`config.mk`:
```
export PLATFORM = ihp-sg13g2
export DESIGN_NAME = zueirai_alu_arbiter
export DESIGN_NICKNAME = d
export VERILOG_FILES = /design/src/rtl/zueirai_alu_arbiter.sv
export SDC_FILE = /design/constraint.sdc
export NUM_CORES = 1
export LEC_CHECK = 0
export ABC_AREA = 1
export ABC_CLOCK_PERIOD_IN_PS = 900
export BUFFER_PORTS_ARGS = -buffer_cell sg13g2_buf_2
export CAP_MARGIN = 20
export CORE_AREA = 18 18 103 106
export CTS_CLUSTER_SIZE = 7
export DETAILED_ROUTE_END_ITERATION = 10
export DIE_AREA = 0 0 121 124
export PLACE_DENSITY = 0.83
export SYNTH_ARGS = -nofsm -noshare
export SYNTH_HDL_FRONTEND = slang
export SYNTH_SLANG_ARGS = --single-unit
```
`constraint.sdc`:
```
create_clock -name clk -period 0.9 [get_ports clk]
set_input_delay 0.09 -clock clk [delete_from_list [all_inputs] [get_ports clk]]
set_output_delay 0.09 -clock clk [all_outputs]
set_load 0.02 [all_outputs]
```
`src/rtl/zueirai_alu_arbiter.sv`:
```
// Two-port arbiter/sequencer sharing one combinational 8-bit ZueiraI ALU.
// Flow is IDLE (grant + latch) -> EXEC (drive ALU) -> RESP (hold result until consumed).
module zueirai_alu_arbiter #(
  parameter bit PRIO_FIXED = 1'b0
) (
  input  logic       clk,
  input  logic       rst,
  input  logic       req0_valid,
  output logic       req0_ready,
  input  logic [2:0] req0_op,
  input  logic [7:0] req0_a,
  input  logic [7:0] req0_b,
  output logic       rsp0_valid,
  input  logic       rsp0_ready,
  output logic [7:0] rsp0_data,
  output logic [2:0] rsp0_flags,
  input  logic       req1_valid,
  output logic       req1_ready,
  input  logic [2:0] req1_op,
  input  logic [7:0] req1_a,
  input  logic [7:0] req1_b,
  output logic       rsp1_valid,
  input  logic       rsp1_ready,
  output logic [7:0] rsp1_data,
  output logic [2:0] rsp1_flags,
  output logic [7:0] alu_in1,
  output logic [7:0] alu_in2,
  output logic [2:0] alu_ctrl,
  input  logic [7:0] alu_out,
  input  logic [2:0] alu_flags,
  output logic       busy
);

  typedef enum logic [1:0] {IDLE, EXEC, RESP} state_t;

  typedef struct packed {
    logic [2:0] op;
    logic [7:0] a;
    logic [7:0] b;
  } req_t;

  state_t     r_state, w_next;
  logic       r_grant, r_last_grant;
  req_t       r_req;
  logic [7:0] r_res;
  logic [2:0] r_flags;

  logic       w_any, w_win, w_rsp_hs, w_flag_op;
  req_t       w_sel;
  logic [2:0] w_flags_cap;

  assign w_any = req0_valid | req1_valid;

  // A lone requester always wins; ties go to the port that was not granted last.
  always_comb begin
    w_win = 1'b0;
    if (req0_valid && req1_valid) w_win = PRIO_FIXED ? 1'b0 : ~r_last_grant;
    else if (req1_valid)          w_win = 1'b1;
  end

  assign w_sel = w_win ? req_t'{req1_op, req1_a, req1_b}
                       : req_t'{req0_op, req0_a, req0_b};

  // Logic ops leave the ALU flags stale, so only arithmetic/shift ops pass them.
  always_comb begin
    w_flag_op = 1'b0;
    case (r_req.op)
      3'd1, 3'd2, 3'd6, 3'd7: w_flag_op = 1'b1;
      default:                w_flag_op = 1'b0;
    endcase
  end
  assign w_flags_cap = w_flag_op ? alu_flags : 3'b000;

  assign w_rsp_hs = (r_state == RESP) && (r_grant ? rsp1_ready : rsp0_ready);

  always_comb begin
    w_next = r_state;
    case (r_state)
      IDLE:    if (w_any) w_next = EXEC;
      EXEC:    w_next = RESP;
      RESP:    if (w_rsp_hs) w_next = IDLE;
      default: w_next = IDLE;
    endcase
  end

  always_ff @(posedge clk or negedge rst) begin
    if (!rst) begin
      r_state      <= IDLE;
      r_grant      <= 1'b0;
      r_last_grant <= 1'b1;
      r_req        <= '0;
      r_res        <= '0;
      r_flags      <= '0;
    end else begin
      r_state <= w_next;
      if (r_state == IDLE && w_any) begin
        r_req        <= w_sel;
        r_grant      <= w_win;
        r_last_grant <= w_win;
      end
      if (r_state == EXEC) begin
        r_res   <= alu_out;
        r_flags <= w_flags_cap;
      end
    end
  end

  assign req0_ready = (r_state == IDLE) && w_any && !w_win;
  assign req1_ready = (r_state == IDLE) && w_any &&  w_win;
  assign rsp0_valid = (r_state == RESP) && !r_grant;
  assign rsp1_valid = (r_state == RESP) &&  r_grant;
  assign rsp0_data  = r_res;
  assign rsp1_data  = r_res;
  assign rsp0_flags = r_flags;
  assign rsp1_flags = r_flags;
  assign alu_in1    = r_req.a;
  assign alu_in2    = r_req.b;
  assign alu_ctrl   = (r_state == EXEC) ? r_req.op : 3'd0;
  assign busy       = (r_state != IDLE);

endmodule

```
# Yosys cells after proc, flatten, opt, wreduce, memory -nomap -nowiden
# Cells that the tools add are included.
[word_totals]
register_bits = 34
in_bits = 55
[op_classes]
n_eq_ne = 8
n_mux = 10
bitwise_logic = 2
reduce_logical = 13
[ops]
columns = ["cell", "count"]
rows = [
  ["19-bit 2-to-1 mux", 1],
  ["1-bit logical AND", 7],
  ["3-bit == test (second input constant)", 2],
  ["3-bit 2-to-1 mux", 2],
  ["2-bit one-hot mux with 3 select lines", 1],
  ["1-bit 2-to-1 mux", 4],
  ["2-bit 2-to-1 mux", 2],
  ["2-bit inequality test (second input constant)", 2],
  ["4-bit OR reduction", 1],
  ["3-bit by 1-bit == test with 1-bit output (second input constant)", 1],
  ["3-bit by 2-bit == test with 1-bit output (second input constant)", 1],
  ["2-bit by 1-bit == test with 1-bit output (second input constant)", 1],
  ["2-bit == test (second input constant)", 1],
  ["1-bit zero test", 2],
  ["2-bit zero test", 1],
  ["2-bit AND reduction", 1],
  ["2-bit nonzero test", 1],
  ["1-bit inverter", 1],
  ["1-bit bitwise OR", 1],
]

# Logic depth before layout (Yosys ltp)
# Gate-level depths: netlist of run 1.
[depth]
depth_word = 4
mapped_depth = 7
mapped_depth_nobuf = 6

# Least setup slack after synthesis of run 1
# Ideal clock, no wire load.
[synth_timing]
path_type = "reg2reg"
startpoint = "register r_state[0]"
endpoint = "register r_req, in the netlist alu_in1[5]"
arrival_ps = 760
path_slack_ps = 15
stages_incl_launch_ff = 8
n_path_buf = 1
synth_period_minus_slack_ps = 885
path_cell_list = "dfrbpq_1 -> inv_4 -> nand2_2 -> nor2_2 -> inv_4 -> buf_8 -> nand2_2 -> nand3_1"
[synth_via]
elab_chain_cells = 2
[synth_rtl]
columns = ["item", "line_no", "text"]
rows = [
  ["start, declared", "42", "state_t r_state, w_next;"],
  ["start signal, assigned", "95", "r_state <= w_next;"],
  ["2-bit zero test", "96", "if (r_state == IDLE && w_any) begin"],
  ["1-bit logical AND", "96", ""],
  ["end signal, assigned", "97", "r_req <= w_sel;"],
  ["end, declared", "44", "req_t r_req;"],
]
# Every way passes these cells.
# A chain may end at the register's enable or synchronous reset.

# Worst setup path in the final report of run 1
[layout_timing]
startpoint = "register r_state[1]"
endpoint = "output port req0_ready"
[layout_via]
elab_chain_cells = 3
[layout_rtl]
columns = ["item", "line_no", "text"]
rows = [
  ["2-bit zero test", "108", "assign req0_ready = (r_state == IDLE) && w_any && !w_win;"],
  ["1-bit logical AND (2 in series)", "108", ""],
  ["end, declared", "9", "output logic req0_ready,"],
]
# Every way passes these cells.

==> results.md, run 1 <==
- Syn. warnings: 1
- Setup slack after placement: -0.0373 ns
- Final Skew: roughly 0.003 ns
- GRT Total Usage: between 7 and 8%
- Drt pass-1 iters: 4
- Final setup fails: 16
- Share of Yosys cell area claimed by the top area cell type: between 50% and 60%
- Initial antenna violation count: 0
- HPWL after DPL: around 6400 um
- Sequential share of power: between 40 and 50%
- Post-Synthesis Cells: around 210
- Clock Latency Late Sink: approximately 0.22 ns
- Width of the die: 121 um
- Setup TNS: -0.225 ns
- CTS tree: done
- Pwr Density: between 1500 and 2000 nW/um^2
- Internal power: roughly 5.2 mW
- Area added between synthesis and finish: 43.4%
- Number of global-route vias before repair: between 1.5k and 2k
- CTS max path bufs: 2
- Max-cap violations: 0
- Root Driver: buf_4
- Number of CTS-inserted buffers: 9
- Starting Density: 44.6%
- Crit end category: output pin
- Switch share: about 32%
- Yosys reg bits: 34
- GRT overflow: 0
- Top_reg_cell synth: dfrbpq_1
- Switching power: between 2 and 2.5 mW
- Vias: about 1.7k
- Final std cells w/o fill: ~330
- Avg Cell Area, Syn: about 15 um^2
- Post-synth top area cell: dfrbpq_1
- Clock-pin slew on the worst setup and hold paths: ~0.040 ns
- Slew @ Worst Pin: between 0.2 and 0.25 ns
- Hold crit path type: input port to register
- Pins over their fanout limit: 0
- First-pass GRT wire length: about 12000 um
- Filler cell count in the final layout: around 380
- Fin area: between 4000 and 5000 um^2
- Multi-input logic area: 1210 um^2
- Taps Inserted: 0
- Max Fclk: roughly 1000 MHz
- Relative slew slack: 91.7%
- Number of diodes: 0
- Static Leak: approximately 200 nW
- Fin. Hold Viols: 0
- Metal4 wire length: between 150 and 200 um
- Io pins: ~100
- Slew Viols, Final: 0
- Max rail drop VDD: between 0.015 and 0.02 V
- Row count: 23
- Mapped Nets: 269
- Failing checks: setup timing
- Clock sinks: 34
- Period Utilization, post-route: 107%
- Distinct cells, synth: 19
- Overall power: 7.71 mW
- Clock share of power: 9.9%
- Hold_ws: around 0.058 ns
- Nets: 382
- Metal3 wire length: 3540 um
- Crit path time final: roughly 0.96 ns
- Die ar.: 15000 um^2
- Placed inst area: ~4100 um^2
- Cells after DPL: 300
- Final critical-path setup slack: -0.0609 ns
- CP Max Fanout: 4
- Reg area: about 1700 um^2
- Cell Area, Synth: 3280 um^2
- Residual DRC: 0
- RSZ-0062 raised after global routing: yes
- CORE AREA: about 7300 um^2
- I/O Buffers: 100
- Iter 0 DRT Violations: 92
- H-tree Lvls: 3
- Hold buffers post-CTS: 0
- Logic pwr share: between 40% and 50%
- Routability cong.: 0.524
- Proportion of layout cells with a drive suffix above 1: 47.1%
- Worst EP required: a little over 0.8 ns
- Drt wl/cell: between 20 and 30 um
- Setup crit start kind: register
- CP arrival: between 0.8 and 0.9 ns
- Die Span Y: about 120 um
- Final core utilization: 64.0%
- Most area-consuming cells after synthesis: dfrbpq_1, nand3_1, buf_1
- Largest net degree at the start of global routing: 9
- Antenna-violating nets left: 0
- Seq/Total Area, Yosys: approximately half
- Routed Metal2 length: 4710 um
- Final wirelength: between 8000 and 9000 um
- Setup CP Type: register to output pin
- Routed vias/inst: ~5.2
- Run status: finished with violations
- Top sig layer: Metal4
==> final timing paths <==
path / startpoint / end / slack [ns] / depth (start not counted)
hold reg to reg: alu_in2[0] / alu_in2[0] / 0.29 / 2
setup reg to reg: r_state[1] / alu_in1[2] / -0.04 / 8
setup / recovery: r_state[1] / req0_ready / -0.06 / 7
hold / removal: alu_out[7] / rsp0_data[7] / 0.06 / 2
min in group asynchronous: rst / alu_in1[1] / 0.12 / 1
max in group asynchronous: rst / rsp0_data[6] / 0.50 / 2
==> what timing repair did <==
action / CTS / global route
setup endpoints to repair: 20 / 29
pin swaps: 4 / 18
setup buffers: 9 / 11
gates resized for setup: 21 / 29
==> critical path: stages (launching register included) <==
cell and delay [ns]:
dfrbpq_2 0.21, inv_8 0.03, nand2_2 0.05, nor2_2 0.09, buf_8 0.10, nand2_2 0.06
inv_2 0.04, buf_8 0.07
==> per-layer routing <==
metal	up-vias	track usage [%]
Metal5	-	0
Metal4	0	0
Metal3	34	11.4
Metal2	766	18.8
Metal1	932	-
==> power by group through the flow <==
| stage | Combinational (mW) | Clock, mW | Sequential [mW] |
|---|---|---|---|
| 6_report | 3.57 | 0.759 | 3.38 |
| 3_5_place_dp | 2.90 | 0 | 3.36 |
| 4_1_cts | 3.14 | 0.778 | 3.36 |
| 3_3_place_gp | 2.83 | 0 | 3.35 |
| 5_1_grt | 3.85 | 0.852 | 3.44 |
| 2_1_floorplan | 1.82 | 0 | 3.42 |
==> placed cells by master, fill, tap and decap left out, types with 9 or more instances in the layout <==
cell	n
nand3_1	40
inv_1	20
nand2_2	16
nand4_1	11
nand2_1	20
nand2b_1	10
buf_8	12
buf_2	103
dfrbpq_1	32
buf_1	22
buf_4	9
==> sequential cells by signal, summed over array words and instances, names as in the netlist <==
name,cells
r_state,2
alu_in2,8
r_last_grant,1
r_grant,1
rsp0_flags,3
rsp0_data,8
r_req,3
alu_in1,8
==> kinds of logic (layout without fill, tap and decap cells) <==
group                     after synthesis  count (layout)  share of synthesized area, %
muxes                                   8               8                          4.43
buffers and inverters                  58             175                          14.1
DFF                                    34              34                          50.8
AOI/OAI and AO/OA                       5               5                          1.38
and+or+nand+nor                       108             108                          28.8
xor gates and xnor gates                1               1                         0.443
==> cell type report <==
class                      instances  area share [%]
multi-input combinational        122            25.8
sequential                        34            35.5
clock inverter                     6           0.694
clock buffer                       9            2.78
timing repair buffer             140            32.2
inverter                          20            3.09
==> Yosys cell counts, types with 4 or more instances <==
library cell	count
mux2_1	8
nor2b_1	5
dfrbpq_1	34
inv_1	17
nand2b_1	10
nand4_1	11
nand2_2	4
o21ai_1	5
buf_1	32
nand2_1	32
nand3_1	40
Power figures use the tool's default switching activity.
==> inputs of run 2 (changes only) <==
- GPL_ROUTABILITY_DRIVEN: default -> 0
- SETUP_SLACK_MARGIN: default -> 0.3
==> run 2 against run 1 <==
The flow still finishes with violations (setup timing). Via count grew 4.8%. Worst hold slack lost 0.00054 ns. Utilization grew 13 points. Worst setup slack lost 0.019 ns. Design area grew 21%. Critical path type unchanged. Largest cell class is now buffers.
==> results.md, run 2 (synthesis gave the netlist of run 1 again) <==
- Run status: finished with violations
- Failing checks: setup timing
- Hold buffers post-CTS: 0
- Final core utilization: between 70 and 80%
- Number of global-route vias before repair: roughly 1.8k
- Hold crit path type: input port to register
- Clock sinks: 34
- Drt wl/cell: between 20 and 30 um
- Hold_ws: between 0.05 and 0.06 ns
- Worst Setup SP: r_state[1]
- Metal3 wire length: between 3000 and 4000 um
- Most frequent cells in the layout: buf_2, buf_8, nand3_1, buf_1, dfrbpq_2
- Fin. Hold Viols: 0
- Clock Latency Late Sink: 0.23 ns
- CP arrival: ~0.89 ns
- Max-cap violations: 0
- CTS max path bufs: 2
- I/O Buffers: 100
- Overall power: 9.74 mW
- R2r startpoint: r_state[1]
- Vias: 1816
- Pins over their fanout limit: 0
- Slew Viols, Final: 0
- CP Max Fanout: 3
- Final Skew: 0.00636 ns
- Row count: 23
- Period Utilization, post-route: 109%
- Die ar.: around 15000 um^2
- Routed Metal2 length: 5320 um
- Worst-path cell chain: inv_8 -> nand2_2 -> nor2_2 -> buf_8 -> nand2_2 -> inv_4 -> buf_8
- Initial antenna violation count: 0
- Setup slack after placement: 0.00268 ns
- Crit path max-delay cell type: dfrbpq_2
- Proportion of layout cells with a drive suffix above 1: between 50% and 60%
- Relative slew slack: around nine tenths
- Final setup fails: 31
- Commonest non-fill, non-tap cell in the layout: buf_2
- Slew @ Worst Pin: 0.235 ns
- Nets: 403
- Area added between synthesis and finish: 73.5%
- Static Leak: approximately 180 nW
- Crit path time final: 0.980 ns
- Drt pass-1 iters: 4
- GRT Total Usage: under 10%
- Die Span Y: 124 um
- Pwr Density: about 1700 nW/um^2
- Taps Inserted: 0
- Width of the die: 121 um
- Routed vias/inst: between 5 and 6
- RSZ-0062 raised after global routing: yes
- Worst reg2reg path endpoint: rsp0_data[6]
- CTS tree: done
- Metal4 wire length: 166 um
- Final critical-path setup slack: -0.0801 ns
- Setup crit start kind: register
- Root Driver: buf_4
- First-pass GRT wire length: between 10000 and 15000 um
- Hold Crit Start: alu_out[2]
- GRT overflow: 0
- Worst r2r path cells: 7
- Min-Delay Path Depth: 2
- R2R setup slack: -0.04 ns
- Max rail drop VDD: 0.0143 V
- WHS Endpoint: rsp0_data[2]
- Antenna-violating nets left: 0
- Number of CTS-inserted buffers: 9
- Final wirelength: between 9000 and 10000 um
- Residual DRC: 0
- Clock-pin slew on the worst setup and hold paths: about 0.04 ns
- CP peak stage delay: between 0.2 and 0.25 ns
- Iter 0 DRT Violations: 100
- Worst EP required: ~0.81 ns
- Io pins: slightly above 100
- HPWL after DPL: slightly above 6000 um
- Setup CP Type: register to output pin
- Number of diodes: 0
- Largest net degree at the start of global routing: 9
- Crit end category: output pin
- H-tree Lvls: 3
- CORE AREA: ~7300 um^2
- Starting Density: between 40 and 50%
- Max Fclk: between 1000 and 1500 MHz
==> run 2: cell types whose count changed in the layout (fill, tap and decap cells not counted), sizes merged <==
cell,delta
buf,+22
==> run 2: area by class of cell <==
class,instances,area (um^2)
Inverter,20,163
Multi-Input combinational cell,122,1270
Sequential cell,34,1710
Clock inverter,6,32.7
Clock buffer,10,138
Fill cell,266,1650
Timing Repair Buffer,161,2380
==> run 2: per-stage QoR <==
stage               instance area [um^2]  setup TNS (ns)  cells
floorplan                           3320               0    214
finish                              5690          -0.825    353
detailed placement                  4100               0    298
global route                        5690           -2.58    353
CTS                                 5490          -0.123    342
global placement                    4100               0    298
==> run 2: worst max-delay path by stage <==
stage	endpoint	slack, ns	depth (start not counted)
floorplan	alu_in1[5]	0.04	7
global placement	req0_ready	0.04	7
detailed placement	req0_ready	0.003	7
CTS	req1_ready	-0.05	4
global route	req0_ready	-0.16	7
finish	req0_ready	-0.08	7
==> run 2: critical path, delay by kind of cell (launching register included) <==
| family | cells | cell delay [ns] |
|---|---|---|
| buffers and inverters | 4 | 0.22 |
| AND/OR/NAND/NOR | 3 | 0.22 |
| flip-flops | 1 | 0.22 |
==> run 2: report_power, final <==
group	internal [mW]	switching, mW	total, mW
Combinational	3.27	2.04	5.31
Sequential	3.17	0.463	3.64
Clock	0.399	0.397	0.796
Total	6.84	2.90	9.74
==> run 2: repair_timing <==
| action | 4_1_cts | 5_1_grt |
|---|---|---|
| pin swaps | 21 | 9 |
| resized for setup | 116 | 16 |
| setup endpoints to repair | 80 | 80 |
| setup buffers | 28 | 11 |
==> run 2: layer usage <==
metal   up-vias  global-route usage [%]  part of all wire (%)
Metal3       37                    11.5                    39
Metal5        -                       0                     0
Metal2      805                    22.0                    59
Metal4        0                       0                   1.8
Metal1      974                       -                     -
==> inputs of run 3 (changes only) <==
- ABC_AREA: 1 -> 0
- CORE_AREA: 18 18 103 106 -> 18 18 101 104
- DIE_AREA: 0 0 121 124 -> 0 0 119 122
- PLACE_DENSITY: 0.83 -> 0.82
==> run 3 against run 2 <==
The run still ends with setup timing unresolved. Clock power fell by 2.5%. Register-to-register slack got worse by 0.02 ns. Design area fell by 6.2%. Worst setup slack got worse by 0.019 ns. Sequential share of layout area rose by 2.0 points. Worst hold slack got worse by 0.024 ns. Clock skew fell by 0.0027 ns. Count of clock-buffer cells in the layout fell by 1. Wire length fell by 4.7%. Synthesized cell count fell by 18%. Area after synthesis fell by 7.5%. Critical path type unchanged. Largest power group unchanged.
==> results.md, run 3 <==
- CTS tree: done
- Crit path time final: ~1 ns
- Iter 0 DRT Violations: 91
- Post-synth top cells: dfrbpq_1, buf_1, a22oi_1, nand2_1, o21ai_1
- GRT Total Usage: 7.94%
- Antenna-violating nets left: 0
- Max rail drop VDD: 0.0169 V
- Starting Density: between 40 and 50%
- Setup crit start kind: register
- Final wirelength: between 8000 and 9000 um
- R2r startpoint: r_state[1]
- Final core utilization: between 70% and 80%
- Seq/Total Area, Yosys: about 55%
- Hold Crit Start: req0_a[0]
- Static Leak: between 150 and 200 nW
- Width of the die: ~120 um
- Pins over their fanout limit: 0
- Worst reg2reg path endpoint: r_last_grant
- Worst r2r path cells: 9
- Clock Latency Late Sink: ~0.22 ns
- Routed Metal2 length: between 5000 and 6000 um
- Cell Area, Synth: between 3000 and 4000 um^2
- Clock sinks: 34
- Proportion of layout cells with a drive suffix above 1: about 57%
- Setup CP Type: register to output pin
- Hold buffers post-CTS: 0
- Count leader, synth: dfrbpq_1
- Mapped Nets: between 200 and 250
- Root Driver: buf_4
- Number of CTS-inserted buffers: 9
- Yosys reg bits: 34
- Most frequent cells in the layout: buf_2, buf_8, buf_1
- Number of diodes: 0
- Crit end category: output pin
- Max-cap violations: 0
- Min-Delay Path Depth: 3
- Pwr Density: ~1800 nW/um^2
- Worst EP required: roughly 0.81 ns
- Row count: 22
- Post-synth top area cell: dfrbpq_1
- Drt pass-1 iters: 4
- Share of Yosys cell area claimed by the top area cell type: between 50% and 60%
- Overall power: roughly 9.5 mW
- RSZ-0062 raised after global routing: yes
- Top_reg_cell synth: dfrbpq_1
- CORE AREA: roughly 6900 um^2
- Most area-consuming cells after synthesis: dfrbpq_1, a22oi_1, buf_1
- Die Span Y: between 100 and 150 um
- H-tree Lvls: 3
- CTS max path bufs: 2
- Clock-pin slew on the worst setup and hold paths: 0.04 ns
- Hold crit path type: input port to register
- Avg Cell Area, Syn: 17.2 um^2
- WHS Endpoint: alu_in1[0]
- Metal3 wire length: 3430 um
- Largest net degree at the start of global routing: 9
- Taps Inserted: 0
- Commonest non-fill, non-tap cell in the layout: buf_2
- Nets: 371
- Residual DRC: 0
- Period Utilization, post-route: 111%
- R2R setup slack: -0.06 ns
- Final Skew: ~0.0036 ns
- Die ar.: roughly 15000 um^2
- Final setup fails: 17
- Relative slew slack: approximately nine tenths
- I/O Buffers: 100
- Drt wl/cell: 26.8 um
- Io pins: 101
- Run status: finished with violations
- Metal4 wire length: 100 um
- Syn. warnings: 1
- CP Max Fanout: 3
- CP arrival: 0.91 ns
- Initial antenna violation count: 0
- Area added between synthesis and finish: 75.9%
- Fin. Hold Viols: 0
- Failing checks: setup timing
- Final std cells w/o fill: between 300 and 400
- First-pass GRT wire length: approximately 12000 um
- Number of global-route vias before repair: roughly 1.7k
- Max Fclk: roughly 1000 MHz
- Routed vias/inst: just over 5
- GRT overflow: 0
- Vias: around 1.6k
- Top sig layer: Metal4
- Distinct cells, synth: 23
- HPWL after DPL: 5760 um
- Cells after DPL: between 200 and 300
- Slew Viols, Final: 0
- Post-Synthesis Cells: between 150 and 200
- Slew @ Worst Pin: 0.228 ns
- Final critical-path setup slack: -0.0989 ns
- Filler cell count in the final layout: around 260
==> run 3: changes by cell type in the layout (fill, tap and decap cells not counted), sizes merged, moves of 3 or more <==
cell and delta:
nand2 -16, nor2 +3, o21ai +11, a21oi +8, nand4 -11, a22oi +19
nand3 -37, nand2b -8, nor2b -3, buf +3, inv -5
==> run 3: worst max-delay path by stage <==
| stage | endpoint | cells after the start | startpoint | slack [ns] |
|---|---|---|---|---|
| final | req0_ready | 6 | r_state[1] | -0.1 |
| after detailed placement | alu_in1[1] | 6 | r_state[0] | -0.0009 |
| after global placement | alu_in1[4] | 6 | r_state[0] | 0.07 |
| after global routing | req0_ready | 6 | r_state[1] | -0.19 |
| after floorplan | rsp0_data[4] | 3 | r_state[0] | 0.14 |
| after CTS | req0_ready | 6 | r_state[1] | -0.09 |
==> run 3: layout make-up <==
type	instances	area, um^2	area share (%)
inverters	15	94.3	1.77
flip-flops and latches	34	1720	32.2
multi-input cells	91	982	18.4
clock inverters	6	32.7	0.612
repair buffers	165	2380	44.6
clock buffers	9	131	2.45
==> run 3: cell families (layout without fill, tap and decap cells) <==
logic type      Yosys count  after routing  synth area share, %
mux                       9              9                 5.38
xor+xnor                  1              1                0.479
buf+inv                  51            195                 14.5
flops                    34             34                 54.9
simple gates             36             36                 9.93
compound gates           45             45                 14.8
==> run 3: critical path, stage by stage, from the launching register on <==
cell and delay, ns:
dfrbpq_2 0.19, nor2_2 0.07, o21ai_1 0.07, buf_2 0.10, buf_8 0.08, nor2_2 0.08, buf_8 0.10
==> run 3: repair_timing <==
item,CTS,global route
setup buffers,28,17
resized for setup,100,12
setup endpoints to repair,80,80
pin swaps,10,5
==> run 3: report_power, final <==
group          total (mW)  switching [mW]  internal, mW
clock network       0.776           0.389         0.387
registers            3.61           0.429          3.18
logic                5.09            1.90          3.19
==> run 3: layer usage <==
metal / GRT usage [%] / vias up
Metal3: 11.3 / 16
Metal4: 0 / 0
Metal5: 0 / -
Metal2: 22.0 / 742
Metal1: - / 880
==> run 3: per-stage QoR <==
step	instance area, um^2	hold WS (ns)	setup TNS [ns]	setup WS, ns
3_5_place_dp	3830	0.263	-0.000872	-0.000872
5_1_grt	5340	0.0238	-2.36	-0.193
2_1_floorplan	3150	0.187	0	0.140
3_3_place_gp	3830	0.258	0	0.0680
4_1_cts	5100	0.0288	-0.444	-0.0910
6_report	5340	0.0329	-0.606	-0.0989
